$ cat config.mk
export PLATFORM = ihp-sg13g2
export DESIGN_NAME = sd_file_unloader
export DESIGN_NICKNAME = d
export VERILOG_FILES = /design/src/rtl/sd_file_unloader_pkg.sv /design/src/rtl/sd_file_unloader_word_to_bytes.sv /design/src/rtl/sd_file_unloader.sv
export SDC_FILE = /design/constraint.sdc
export NUM_CORES = 1
export LEC_CHECK = 0
export ABC_AREA = 1
export BUFFER_PORTS_ARGS = -buffer_cell sg13g2_buf_2
export CORE_MARGIN = 22
export CORE_UTILIZATION = 62
export CTS_BUF_LIST = sg13g2_buf_8
export DETAILED_ROUTE_END_ITERATION = 8
export GPL_ROUTABILITY_DRIVEN = 0
export PLACE_DENSITY = 0.88
export REMOVE_ABC_BUFFERS = 1
export SLEW_MARGIN = 20
export SYNTH_ARGS = -nofsm -noshare
export SYNTH_HDL_FRONTEND = slang
export SYNTH_SLANG_ARGS = --single-unit
$ cat constraint.sdc
create_clock -name clk27mhz -period 4.9 [get_ports clk27mhz]
set_input_delay 0.245 -clock clk27mhz [delete_from_list [all_inputs] [get_ports clk27mhz]]
set_output_delay 0.245 -clock clk27mhz [all_outputs]
set_load 0.02 [all_outputs]
$ cat src/rtl/sd_file_unloader_pkg.sv
// Shared definitions for the memory-dump unloader: FSM encodings, default image length,
// and the byte-lane selector used when unpacking a word.
package sd_file_unloader_pkg;

  // Image length shared with the boot loader so both agree on the dump size.
  localparam logic [31:0] BIN_SIZE = 32'd4096;

  localparam logic [1:0] LAST_LANE = 2'd3;

  typedef enum logic [2:0] {
    SU_IDLE = 3'd0,
    SU_REQ  = 3'd1,
    SU_ACK  = 3'd2,
    SU_WAIT = 3'd3,
    SU_EMIT = 3'd4,
    SU_FIN  = 3'd5
  } su_state_t;

  // Little-endian lane pick: lane 0 is word[7:0].
  function automatic logic [7:0] word_lane(input logic [31:0] word, input logic [1:0] lane);
    word_lane = word[8*lane +: 8];
  endfunction

endpackage

$ cat src/rtl/sd_file_unloader_word_to_bytes.sv
// Holds one fetched memory word and presents it LSB-first, one byte lane per sink transfer.
module sd_file_unloader_word_to_bytes
  import sd_file_unloader_pkg::*;
(
  input  logic        clk27mhz,
  input  logic        reset,
  input  logic        load,
  input  logic [31:0] data,
  input  logic        advance,
  input  logic        final_byte,
  output logic [7:0]  lane_byte,
  output logic        last_lane,
  output logic        outen
);

  logic [31:0] word_q;
  logic [1:0]  lane_q;

  always_ff @(posedge clk27mhz or posedge reset) begin
    if (reset) begin
      word_q    <= '0;
      lane_q    <= '0;
      lane_byte <= '0;
      outen     <= 1'b0;
    end else if (load) begin
      word_q    <= data;
      lane_q    <= 2'd0;
      lane_byte <= word_lane(data, 2'd0);
      outen     <= 1'b1;
    end else if (advance && outen) begin
      lane_q    <= lane_q + 2'd1;
      lane_byte <= word_lane(word_q, lane_q + 2'd1);
      // The word is exhausted either at its top lane or at the image tail.
      if (final_byte || lane_q == LAST_LANE) begin
        outen <= 1'b0;
      end
    end
  end

  assign last_lane = (lane_q == LAST_LANE);

endmodule

$ cat src/rtl/sd_file_unloader.sv
// Dumps a memory image through the controller idle/ack read port as a little-endian
// byte stream for a byte sink (SD file writer or UART TX).
module sd_file_unloader
  import sd_file_unloader_pkg::*;
#(
  parameter int                 ADDR_W    = 32,
  parameter logic [ADDR_W-1:0]  BASE_ADDR = '0,
  parameter logic [31:0]        DUMP_SIZE = BIN_SIZE
) (
  input  logic              clk27mhz,
  input  logic              reset,
  input  logic              start,
  input  logic [7:0]        w_ctrl_state,
  output logic              RE,
  output logic [ADDR_W-1:0] ADDR,
  input  logic [31:0]       RDATA,
  input  logic              RVALID,
  output logic [7:0]        outbyte,
  output logic              outen,
  input  logic              outready,
  output logic              BUSY,
  output logic              DONE,
  output su_state_t         dbg_state
);

  // Handshakes: a read is requested by raising RE while the controller is idle
  // (w_ctrl_state==0) and is accepted once the controller leaves idle; the word then
  // arrives on a single-cycle RVALID. A byte moves to the sink on any cycle with
  // outen & outready, and outen/outbyte hold steady while outready is low.

  su_state_t   state;
  logic [31:0] cnt;
  logic        xfer;
  logic        load;
  logic        final_byte;
  logic        last_lane;
  logic [7:0]  lane_byte;

  assign xfer       = (state == SU_EMIT) && outen && outready;
  assign load       = (state == SU_WAIT) && RVALID;
  assign final_byte = ((cnt + 32'd1) == DUMP_SIZE);
  assign outbyte    = lane_byte;
  assign dbg_state  = state;

  sd_file_unloader_word_to_bytes u_word_to_bytes (
    .clk27mhz   (clk27mhz),
    .reset      (reset),
    .load       (load),
    .data       (RDATA),
    .advance    (xfer),
    .final_byte (final_byte),
    .lane_byte  (lane_byte),
    .last_lane  (last_lane),
    .outen      (outen)
  );

  always_ff @(posedge clk27mhz or posedge reset) begin
    if (reset) begin
      state <= SU_IDLE;
      RE    <= 1'b0;
      ADDR  <= BASE_ADDR;
      BUSY  <= 1'b0;
      DONE  <= 1'b0;
      cnt   <= '0;
    end else begin
      case (state)
        SU_IDLE: begin
          if (start) begin
            BUSY  <= 1'b1;
            DONE  <= 1'b0;
            cnt   <= '0;
            ADDR  <= BASE_ADDR;
            state <= (DUMP_SIZE == 32'd0) ? SU_FIN : SU_REQ;
          end
        end
        SU_REQ: begin
          if (w_ctrl_state == 8'd0) begin
            RE    <= 1'b1;
            state <= SU_ACK;
          end
        end
        SU_ACK: begin
          if (w_ctrl_state != 8'd0) begin
            RE    <= 1'b0;
            state <= SU_WAIT;
          end
        end
        SU_WAIT: begin
          if (RVALID) begin
            state <= SU_EMIT;
          end
        end
        SU_EMIT: begin
          if (xfer) begin
            cnt <= cnt + 32'd1;
            if (final_byte) begin
              state <= SU_FIN;
            end else if (last_lane) begin
              ADDR  <= ADDR + ADDR_W'(4);
              state <= SU_REQ;
            end
          end
        end
        SU_FIN: begin
          RE    <= 1'b0;
          BUSY  <= 1'b0;
          DONE  <= 1'b1;
          state <= SU_IDLE;
        end
        default: begin
          state <= SU_IDLE;
        end
      endcase
    end
  end

endmodule
Word-level counts from Yosys, hierarchy flattened:

Cells that the tools add are included.

* register bits after elaboration: 113
* output and inout port bits: 47

* add/subtract/negate cells: 3
* eq/ne operators: 15
* shift operators: 1
* mux-type cells: 29
* reduce and logical (&&, ||, !) cells: 19

Operators by type and width (count)
* two-way mux 32 bit: 5
* case mux 32 bit (2 select lines): 2
* adder 32 x 1 -> 32 bit (second input constant): 1
* adder 32 x 3 -> 32 bit (second input constant): 1
* == test 32 x 13 -> 1 bit (second input constant): 1
* indexed part select 32 x 6 -> 8 bit: 1
* two-way mux 3 bit: 7
* two-way mux 8 bit: 2
* case mux 3 bit (5 select lines): 1
* inequality test 2 bit (second input constant): 6
* logical NOT 8 bit: 1
* nonzero test 2 bit: 4
* nonzero test 8 bit: 1
* two-way mux 1 bit: 7
* == test 3 x 2 -> 1 bit (second input constant): 2
* == test 3 bit (second input constant): 2
* AND reduction 3 bit: 2
* AND reduction 6 bit: 1
* AND reduction 5 bit: 1
* logical AND 1 bit: 4
* two-way mux 2 bit: 2
* case mux 1 bit (2 select lines): 2
* AND reduction 2 bit: 2
* == test 3 x 1 -> 1 bit (second input constant): 1
* 8 further kinds: 8

Depth between registers and ports, before layout:

Gate-level depths: netlist of run 1.

* depth in word-level cells: 6
* depth in mapped cells: 21
* mapped depth without buffers: 21

Cells and area by module:

Synthesis of run 1 repeated with hierarchy kept, for this count alone.

* cells, all modules: 750
* area total of the unflattened synthesis: 11457.8 µm²

By module, submodules not included
* sd_file_unloader: instances 1, cells each 535, area an instance 7475.2 µm², sequential area each 3331.2 µm²
* sd_file_unloader_word_to_bytes: instances 1, cells each 215, area an instance 3982.6 µm², sequential area each 2106.5 µm²

Worst setup path after synthesis of run 1:

No wires, ideal clock.

* path type: register -> register
* start point: reg ADDR[2]
* end point: reg ADDR[31]
* setup time: 0.119 ns
* arrival: 2.346 ns
* data required time: 4.781 ns
* setup slack: 2.435 ns
* stages on the path, launching flop included: 18
* path through: dfrbpq_1 nand2_2 nor3_2 nand4_1 nor3_2 nand4_1 nor3_2 nand4_1 nor3_2 nand3_1 nor3_2 nand3_1 nor3_2 nand3_1 nand2_1 nand2_1 nand2_1 nand2_2

* word-level cells in the longest chain between the ends: 5

RTL lines
* from (decl): RTL line sd_file_unloader.sv:15 `output logic [ADDR_W-1:0] ADDR,`
* from (signal assigned): RTL line sd_file_unloader.sv:99 `ADDR <= ADDR + ADDR_W'(4);`
* adder 32 x 3 -> 32 bit: RTL line sd_file_unloader.sv:99
* two-way mux 32 bit: RTL line sd_file_unloader.sv:98 `end else if (last_lane) begin`
* two-way mux 32 bit: RTL line sd_file_unloader.sv:96 `if (final_byte) begin`
* two-way mux 32 bit: RTL line sd_file_unloader.sv:94 `if (xfer) begin`
* case mux 32 bit (2 select lines): RTL line sd_file_unloader.sv:66 `case (state)`

Every way passes these cells. The select of a mux whose other input is x is not followed.
A chain may end at the register's enable or synchronous reset.

Worst setup path in the final report of run 1:

* start point: reg cnt[0]
* end point: reg ADDR[26]

* word-level cells in the longest chain between the ends: 4

RTL lines
* from (decl): RTL line sd_file_unloader.sv:32 `logic [31:0] cnt;`
* from (signal assigned): RTL line sd_file_unloader.sv:95 `cnt <= cnt + 32'd1;`
* adder 32 x 1 -> 32 bit: RTL line sd_file_unloader.sv:41 `assign final_byte = ((cnt + 32'd1) == DUMP_SIZE);`
* == test 32 x 13 -> 1 bit: RTL line sd_file_unloader.sv:41
* inequality test 2 bit (no line)
* AND reduction 5 bit (no line)

Every way passes these cells.

==> results of run 1 <==
-- path summary, 6_finish.rpt --
| path | slack (ns) | end | cells after the start | start |
|---|---|---|---|---|
| max in group asynchronous | 3.69 | u_word_to_bytes.word_q[30] | 6 | reset |
| max | 1.50 | ADDR[26] | 19 | cnt[0] |
| min in group asynchronous | 0.29 | ADDR[28] | 2 | reset |
| min reg2reg | 0.29 | u_word_to_bytes.lane_byte[4] | 2 | u_word_to_bytes.lane_byte[4] |
| min | 0.19 | u_word_to_bytes.word_q[5] | 3 | RDATA[5] |
| max reg2reg | 1.50 | ADDR[26] | 19 | cnt[0] |
-- sequential cells by signal (all words and copies together) (netlist names) --
name,flops
u_word_to_bytes.outen,1
cnt,32
BUSY,1
ADDR,30
dbg_state,3
u_word_to_bytes.lane_q,2
u_word_to_bytes.lane_byte,8
DONE,1
RE,1
u_word_to_bytes.word_q,32
-- routing by layer --
layer   track usage  routed length [µm]  vias up
Metal5            0                   0        -
Metal1            -                   -     2495
Metal2        0.242               10600     2256
Metal4     0.000784                 691        0
Metal3        0.135                8400      128
-- power breakdown --
| group | internal, mW | total [mW] | switching [mW] |
|---|---|---|---|
| Clock | 0.254 | 0.467 | 0.213 |
| Combinational | 0.213 | 0.519 | 0.306 |
| Sequential | 1.50 | 1.59 | 0.0853 |
| Total | 1.97 | 2.57 | 0.604 |
-- cell type report --
cell class              instances  area, µm²  area share
repair buffers                134       1130      0.0980
tie cells                       2       14.5     0.00125
clock buffers                  17        401      0.0347
inverters                      73        399      0.0345
flip-flops and latches        111       5440       0.470
multi-input cells             444       4180       0.361
clock inverters                 1       5.44    0.000470
-- kinds of logic (layout without fill, tap and decap cells) --
group | after synthesis | count (layout)
mux | 24 | 24
buf+inv | 97 | 225
flops | 111 | 111
other cells | 1 | 2
xor+xnor | 15 | 15
compound gates | 116 | 116
simple gates | 289 | 289
-- worst register-to-register path, delay by kind of cell, from the launching register on --
family	cells	stage delay [ns]
buf+inv	3	0.42
compound gates	1	0.06
flops	1	0.23
simple gates	14	2.35
xor+xnor	1	0.22
-- per-stage QoR --
step,cells,setup WS [ns]
after global routing,782,1.11
final,782,1.50
after floorplan,630,2.21
after detailed placement,764,1.64
after global placement,764,1.94
after CTS,782,1.55
-- cell usage in the layout (no fill, tap or decap), drive strengths merged, types with 9 or more instances in the layout --
cell type	count
buf	151
nor3	32
o21ai	68
a22oi	16
inv	74
xnor2	12
nand3	24
nand4	9
nor2b	13
mux2	24
dfrbpq	111
nand2	126
nor2	60
a21oi	27
==> metrics.cfg, run 1 <==
[clock_network]
clk_pin_slew_ns=0.03
cts_tree=done
cts-hold-fix-buffers=0
cts_buffer_depth=2
post_cts_resized=0
post-cts-setup-buffers=0
ctsHtreeMaxLevel=4
clkSinkCount=111
cts_buffers=17
ctsRootBufferMaster=buf_8
insertion_delay_ns=0.23

[finish]
syn_to_final_growth_pct=13.3
drive_gt1_frac=0.155
layout.nets=828
final_area_um2=11600
fill_cells=726
antenna_cells=0
fin_util=0.724

[sta]
fin_tns_setup_ns=0
maxSlewHeadroom=0.843
fmax_mhz=294
worst_pin_slew_ns=0.394
fin_skew_ns=0.00469
hold_violations=0
maxSlewViolCount=0
rsz0062_at_grt=false
setup_violations=0
min_period_ns=3.40
drv_fanout=1
finalHoldWorstSlack_ns=0.191
period_share=0.694

[yosys]
synth_top_cell_by_area=dfrbpq_1
yosysSeqAreaShare=0.532
ys_top_cells_by_count=nand2_1, dfrbpq_1, inv_1
synth_comb_area_leader=simple AND/OR/NAND/NOR gates
synth_xor_xnor_area_share=0.0213
synth_area_leaders=dfrbpq_1, nand2_1, o21ai_1, nor2_1, mux2_1
ys.flop_type=dfrbpq_1
yosysWarnings=1
synthSimpleGateAreaFrac=0.238
synthesis.area_um2=10200
synth_compound_area_frac=0.108
yosysMostFrequentCell=nand2_1
syn_area_per_cell_um2=15.6
ys_types=28
synth-seq-cells=111
yosys-mux-area-fraction=0.0426
yosysTopAreaCellShare=0.532
syn-instance-count=653

[pwr]
power_mw=2.57
powerDensity_nw_per_um2=222
max-vdd-ir-drop_uv=3290
p_leak_nw=342

[route]
final_antenna_net_count=0
via_per_inst=6.24
routedWlPerCell_um=25.2
vias=4879
drtIter0Drc=286
post-route-drc-count=0
dr.pass1.iters=5
finalWirelength_um=19700

[setup_path]
path_buf_inv=3
crit_fanout=8
cp_top_family=simple AND/OR/NAND/NOR gates
critPathKind=flop to flop
cp.arrival_ns=3.49
slowest_stage=nand4_1
worstSetupEndpointType=flop
slowest_delay_ns=0.34
start_kind=flop
worstPathRequired_ns=4.99
worstPathCellList=nand2_1 -> nor2_1 -> nand2_1 -> nor2_1 -> nand4_1 -> nor3_2 -> nand4_1 -> nor3_2 -> nand4_1 -> nor4_1 -> xnor2_1 -> nand3_1 -> inv_1 -> nand3_1 -> nand2_2 -> buf_1 -> buf_1 -> nand2_1 -> o21ai_1

[floorplan]
die_w_um=172
start_util=0.639
num_io_pins=92
die_area_um2=29700
rows=33
die_h_um=172
tap_cells=0
core-area_um2=16000

[global_routing]
grt_pass1_wl_um=31100
antenna_found_initial=0
grtUsageTotal=0.0910
grt_overflow_total=0
grt_pass1_vias=4922
grt_max_degree=17

[placed_design]
portBuffers=89
place_hpwl_um=15400
postPlaceCellArea_um2=11200

[outcome]
status=finished, violations left
violations=max-fanout violations

[min_path]
hold_path.class=input port to flop

[job]
cap_violations=0

Power figures use the tool's default switching activity.
==> run 2, diff against run 1 <==
- ABC_AREA: 1 -> 0
- CORE_UTILIZATION: 62 -> 53
- PLACE_DENSITY: 0.88 -> 0.8
- clock period: 4.9 -> 2.8 ns (I/O delays scaled with it)
==> run 2 against run 1 <==
Compared with the run above: largest power group unchanged; cell count fell by 5.2%; first-iteration DRC count rose by 13%; the run still ends with max-fanout violations unresolved; critical endpoint is now ADDR[8]; clock-buffer cell count did not move; clock skew barely moved.
==> metrics.cfg, run 2 <==
[job]
cap_violations=0  ; unchanged

[setup_path]
worstPathRequired_ns=2.91  ; was 4.99 ns
crit_fanout=7  ; was 8
cp.arrival_ns=1.98  ; was 3.49 ns
worstSetupEndpointType=flop  ; unchanged
start_kind=flop  ; unchanged
critPathKind=flop to flop  ; unchanged
r2r_start=cnt[0]  ; unchanged
critPathLaunch=cnt[0]  ; unchanged

[yosys]
synthesis.area_um2=10700  ; was 10200 µm²
syn_area_per_cell_um2=17.0  ; was 15.6 µm²
yosysMostFrequentCell=dfrbpq_1  ; was nand2_1
yosysSeqAreaShare=0.510  ; was 0.532
synth-seq-cells=111  ; unchanged
yosysTopAreaCellShare=0.510  ; was 0.532
ys_top_cells_by_count=dfrbpq_1, o21ai_1, nand2_1  ; was nand2_1, dfrbpq_1, inv_1
ys.flop_type=dfrbpq_1  ; unchanged
synth_area_leaders=dfrbpq_1, o21ai_1, mux2_1, nand2_1, nand3_1  ; was dfrbpq_1, nand2_1, o21ai_1, nor2_1, mux2_1
ys_types=34  ; was 28
synth_top_cell_by_area=dfrbpq_1  ; unchanged
yosysWarnings=1  ; unchanged
syn-instance-count=627  ; was 653

[sta]
worst_pin_slew_ns=0.531  ; was 0.394 ns
setup_violations=0  ; unchanged
hold_violations=0  ; unchanged
maxSlewViolCount=0  ; unchanged
period_share=0.666  ; was 0.694
min_period_ns=1.87  ; was 3.40 ns
fin_skew_ns=0.00502  ; was 0.00469 ns
finalHoldWorstSlack_ns=0.0806  ; was 0.191 ns
maxSlewHeadroom=0.788  ; was 0.843
fmax_mhz=536  ; was 294 MHz
rsz0062_at_grt=false  ; unchanged
fin_tns_setup_ns=0  ; unchanged
drv_fanout=1  ; unchanged

[finish]
seqCellArea_um2=5440  ; unchanged
multi_input_area_um2=4660  ; was 4180 µm²
final_area_um2=11900  ; was 11600 µm²
drive_gt1_frac=0.157  ; was 0.155
stdcell_count=741  ; was 782
antenna_cells=0  ; unchanged
fill_cells=1003  ; was 726
layout_common_cells=dfrbpq_1, buf_2, o21ai_1  ; was nand2_1, dfrbpq_1, buf_2
final_common_cell=dfrbpq_1  ; was nand2_1
layout.nets=787  ; was 828
largestRegisters=cnt: 32 flops, u_word_to_bytes.word_q: 32 flops, ADDR: 30 flops  ; unchanged
syn_to_final_growth_pct=11.6  ; was 13.3%

[global_routing]
grtUsageTotal=0.0824  ; was 0.0910
grt_pass1_vias=4931  ; was 4922
grt_max_degree=17  ; unchanged
antenna_found_initial=0  ; unchanged
grt_overflow_total=0  ; unchanged
grt_pass1_wl_um=32700  ; was 31100 µm

[route]
dr.pass1.iters=5  ; unchanged
post-route-drc-count=0  ; unchanged
routedWlPerCell_um=27.8  ; was 25.2 µm
vias=4969  ; was 4879
finalWirelength_um=20600  ; was 19700 µm
drtIter0Drc=323  ; was 286
via_per_inst=6.71  ; was 6.24
final_antenna_net_count=0  ; unchanged

[clock_network]
post_cts_resized=0  ; unchanged
cts_buffer_depth=2  ; unchanged
insertion_delay_ns=0.23  ; about the same
clk_pin_slew_ns=0.03  ; about the same
post-cts-setup-buffers=0  ; unchanged
ctsHtreeMaxLevel=4  ; unchanged
clkSinkCount=111  ; unchanged
cts-hold-fix-buffers=0  ; unchanged
cts_buffers=17  ; unchanged
ctsRootBufferMaster=buf_8  ; unchanged
cts_tree=done  ; unchanged

[floorplan]
core-area_um2=19800  ; was 16000 µm²
num_io_pins=92  ; unchanged
start_util=0.538  ; was 0.639
die_h_um=186  ; was 172 µm
die_area_um2=34500  ; was 29700 µm²
die_w_um=186  ; was 172 µm
tap_cells=0  ; unchanged
rows=37  ; was 33

[pwr]
max-vdd-ir-drop_uv=3240  ; was 3290 µV
powerDensity_nw_per_um2=289  ; was 222 nW/µm²
p_leak_nw=562  ; was 342 nW

[min_path]
hp-start=RDATA[3]  ; was RDATA[5]
hold_path.class=input port to flop  ; unchanged

[outcome]
violations=max-fanout violations  ; unchanged
status=finished, violations left  ; unchanged

[placed_design]
place_hpwl_um=16300  ; was 15400 µm
placed_cells=723  ; was 764
portBuffers=89  ; unchanged
postPlaceCellArea_um2=11500  ; was 11200 µm²

==> run 2: changes by cell type in the layout (fill, tap and decap cells not counted), moves of 12 or more <==
cell     delta
nor2_1     -18
nand2_1    -73
a21o_1     +16
and2_1     +12
nor4_1     +13
inv_1      -42
nand4_1    +13
==> run 2: worst max-delay path, cell delays in order (launching register included) <==
cell and delay [ns]:
dfrbpq_1 0.22, and4_1 0.23, nand4_1 0.28, nor3_1 0.50, nor2_1 0.25, o21ai_1 0.14
a21o_1 0.13
==> run 2: cells by family (layout without fill, tap and decap cells) <==
logic type | Yosys count | in the layout | synth area share
DFF | 111 | 111 | 0.510
muxes | 36 | 36 | 0.0762
other | 1 | 2 | 0.000681
xor gates and xnor gates | 14 | 14 | 0.0191
AOI/OAI and AO/OA | 141 | 141 | 0.130
buffers and inverters | 79 | 192 | 0.0517
and+or+nand+nor | 245 | 245 | 0.213
==> run 2: worst paths after layout <==
kind	to	slack (ns)	cells past startpoint
setup / recovery	ADDR[8]	0.93	6
hold / removal	u_word_to_bytes.lane_byte[3]	0.08	3
max in group asynchronous	ADDR[22]	1.78	5
setup reg to reg	ADDR[8]	0.93	6
min in group asynchronous	u_word_to_bytes.word_q[5]	0.23	2
hold reg to reg	u_word_to_bytes.word_q[7]	0.30	2
==> run 2: cell type report <==
class | count | share of cell area
clock inverters | 1 | 0.000458
tie cells | 2 | 0.00122
flip-flops and latches | 111 | 0.457
multi-input cells | 436 | 0.392
inverters | 30 | 0.0137
clock buffers | 17 | 0.0337
repair buffers | 144 | 0.101
==> run 2: report_power, final <==
group / switching, mW / internal (mW)
logic: 0.158 / 0.124
clock network: 0.369 / 0.444
registers: 0.0446 / 2.29
total: 0.571 / 2.86
==> run 2: stage by stage <==
| step | setup slack (ns) | utilization | power (mW) |
|---|---|---|---|
| after global placement | 1.04 | 0.580 | 2.63 |
| after global routing | 0.751 | 0.601 | 3.53 |
| after detailed placement | 0.969 | 0.580 | 2.64 |
| final | 0.935 | 0.601 | 3.43 |
| after floorplan | 0.547 | - | 2.53 |
| after CTS | 0.959 | 0.601 | 3.44 |
==> run 2: per-layer routing <==
layer / vias up / track usage / wire, µm
Metal2: 2285 / 0.218 / 10900
Metal4: 2 / 0.00279 / 781
Metal1: 2546 / - / -
Metal3: 136 / 0.121 / 8970
Metal5: - / 0.000206 / 11
==> run 3, diff against run 2 <==
- CORE_UTILIZATION: 53 -> 59
- PLACE_DENSITY: 0.8 -> 0.84
- clock period: 2.8 -> 1.9 ns (I/O delays scaled with it)
==> run 3 against run 2 <==
Compared with the run above: the run still ends with max-fanout violations unresolved; worst hold slack lost 0.036 ns; sequential share of layout area shrank 0.30 points; routed wire length shrank 0.69%; critical path type unchanged; critical endpoint is now cnt[26].
==> metrics.cfg, run 3 (synthesis results as in run 2) <==
[placed_design]
dp_slack_ns=0.332  ; was 0.969 ns
place_hpwl_um=16100  ; was 16300 µm
portBuffers=89  ; unchanged

[finish]
final_common_cell=dfrbpq_1  ; unchanged
layout_common_cells=dfrbpq_1, buf_2, o21ai_1  ; unchanged
layout.nets=796  ; was 787
drive_gt1_frac=0.161  ; was 0.157
largestRegisters=cnt: 32 flops, u_word_to_bytes.word_q: 32 flops, ADDR: 30 flops  ; unchanged
antenna_cells=0  ; unchanged
syn_to_final_growth_pct=12.3  ; was 11.6%

[sta]
setup_violations=0  ; unchanged
maxSlewViolCount=0  ; unchanged
fmax_mhz=615  ; was 536 MHz
drv_fanout=1  ; unchanged
worst_pin_slew_ns=0.350  ; was 0.531 ns
maxSlewHeadroom=0.861  ; was 0.788
hold_violations=0  ; unchanged
worst_slack_ns=0.274  ; was 0.935 ns
period_share=0.856  ; was 0.666
fin_skew_ns=0.00408  ; was 0.00502 ns
rsz0062_at_grt=false  ; unchanged
min_period_ns=1.63  ; was 1.87 ns

[pwr]
powerDensity_nw_per_um2=422  ; was 289 nW/µm²
power_mw=5.05  ; was 3.43 mW
p_leak_nw=429  ; was 562 nW
max-vdd-ir-drop_uv=3280  ; was 3240 µV

[floorplan]
die_w_um=178  ; was 186 µm
die_area_um2=31800  ; was 34500 µm²
num_io_pins=92  ; unchanged
die_h_um=178  ; was 186 µm
start_util=0.602  ; was 0.538
tap_cells=0  ; unchanged
core-area_um2=17700  ; was 19800 µm²
rows=35  ; was 37

[global_routing]
grt_max_degree=17  ; unchanged
antenna_found_initial=0  ; unchanged
grt_pass1_vias=4972  ; was 4931
grtUsageTotal=0.0873  ; was 0.0824
grt_pass1_wl_um=32200  ; was 32700 µm
grt_overflow_total=0  ; unchanged

[route]
drtIter0Drc=333  ; was 323
finalWirelength_um=20500  ; was 20600 µm
final_antenna_net_count=0  ; unchanged
via_per_inst=6.76  ; was 6.71
post-route-drc-count=0  ; unchanged
routedWlPerCell_um=27.3  ; was 27.8 µm
dr.pass1.iters=4  ; was 5
vias=5073  ; was 4969

[setup_path]
cp.arrival_ns=1.74  ; was 1.98 ns
cp.depth=8  ; was 6
crit_fanout=8  ; was 7
r2r-end=cnt[26]  ; was ADDR[8]
critPathKind=flop to flop  ; unchanged
r2r_start=dbg_state[2]  ; was cnt[0]
critPathLaunch=dbg_state[2]  ; was cnt[0]
worstPathRequired_ns=2.02  ; was 2.91 ns
slowest_stage=dfrbpq_1  ; was nor3_1
crit_path_end=cnt[26]  ; was ADDR[8]
cp_top_family=buffers and inverters  ; was simple AND/OR/NAND/NOR gates
start_kind=flop  ; unchanged
r2r_cells=8  ; was 6
r2r_slack_ns=0.27  ; was 0.93 ns
slowest_delay_ns=0.23  ; was 0.50 ns
path_buf_inv=4  ; was 0
critPathMostFrequentCell=buf_1
worstSetupEndpointType=flop  ; unchanged
worstPathCellList=buf_1 -> nand3_1 -> a21o_1 -> buf_1 -> buf_1 -> buf_1 -> a21o_1 -> a21o_1  ; was and4_1 -> nand4_1 -> nor3_1 -> nor2_1 -> o21ai_1 -> a21o_1

[min_path]
hold_path.class=input port to flop  ; unchanged

[clock_network]
cts_buffers=17  ; unchanged
insertion_delay_ns=0.23  ; about the same
cts_tree=done  ; unchanged
ctsHtreeMaxLevel=4  ; unchanged
clk_pin_slew_ns=0.03  ; about the same
clkSinkCount=111  ; unchanged
post-cts-setup-buffers=0  ; unchanged
post_cts_resized=0  ; unchanged
cts-hold-fix-buffers=0  ; unchanged
cts_buffer_depth=2  ; unchanged
ctsRootBufferMaster=buf_8  ; unchanged

[job]
cap_violations=0  ; unchanged

[outcome]
violations=max-fanout violations  ; unchanged
status=finished, violations left  ; unchanged

[run 3: cell count changes in the layout (fill, tap and decap cells not counted)]
cell / change
buf_1: +4
buf_4: +1
buf_2: +4
[run 3: worst min path at each step]
stage,from,endpoint,slack [ns],depth (start not counted)
after floorplan,RDATA[0],u_word_to_bytes.lane_byte[0],0.20,2
after global placement,RDATA[1],u_word_to_bytes.lane_byte[1],0.27,3
after detailed placement,RDATA[5],u_word_to_bytes.word_q[5],0.28,3
after CTS,RDATA[5],u_word_to_bytes.word_q[5],0.03,3
after global routing,RDATA[4],u_word_to_bytes.lane_byte[4],0.03,3
final,RDATA[1],u_word_to_bytes.lane_byte[1],0.04,3
[run 3: area by class of cell]
class | count | area (µm²)
multi-input cells | 436 | 4660
flip-flops and latches | 111 | 5440
clock buffers | 17 | 401
clock inverters | 1 | 5.44
repair buffers | 153 | 1290
tie cells | 2 | 14.5
inverters | 30 | 163
fillers | 826 | 5740
[run 3: tightest hold or removal path: cells and delay by family]
kind,cells,cell delay [ns]
AOI/OAI and AO/OA,1,0.04
buffers and inverters,1,0.06
and+or+nand+nor,1,0.05
[run 3: metrics by stage]
| step | cell area (µm²) | instances | hold WS (ns) | utilization | TNS (ns) |
|---|---|---|---|---|---|
| after detailed placement | 11600 | 732 | 0.281 | 0.653 | 0 |
| after CTS | 12000 | 750 | 0.0297 | 0.676 | 0 |
| after global placement | 11600 | 732 | 0.269 | 0.653 | 0 |
| final | 12000 | 750 | 0.0442 | 0.676 | 0 |
| after floorplan | 10300 | 579 | 0.203 | - | -48.12 |
| after global routing | 12000 | 750 | 0.0295 | 0.676 | 0 |
[run 3: power breakdown]
group / total [mW] / internal (mW) / switching (mW)
registers: 3.45 / 3.38 / 0.0675
logic: 0.417 / 0.183 / 0.234
clock network: 1.19 / 0.654 / 0.532
total: 5.05 / 4.22 / 0.833
[run 3: metal layers]
metal / up-vias / part of all wire / global-route usage / wire (µm)
Metal1: 2552 / - / - / -
Metal2: 2336 / 0.51 / 0.224 / 10500
Metal3: 185 / 0.45 / 0.134 / 9180
Metal4: 0 / 0.039 / 0.00231 / 794
Metal5: - / 0 / 0 / 0
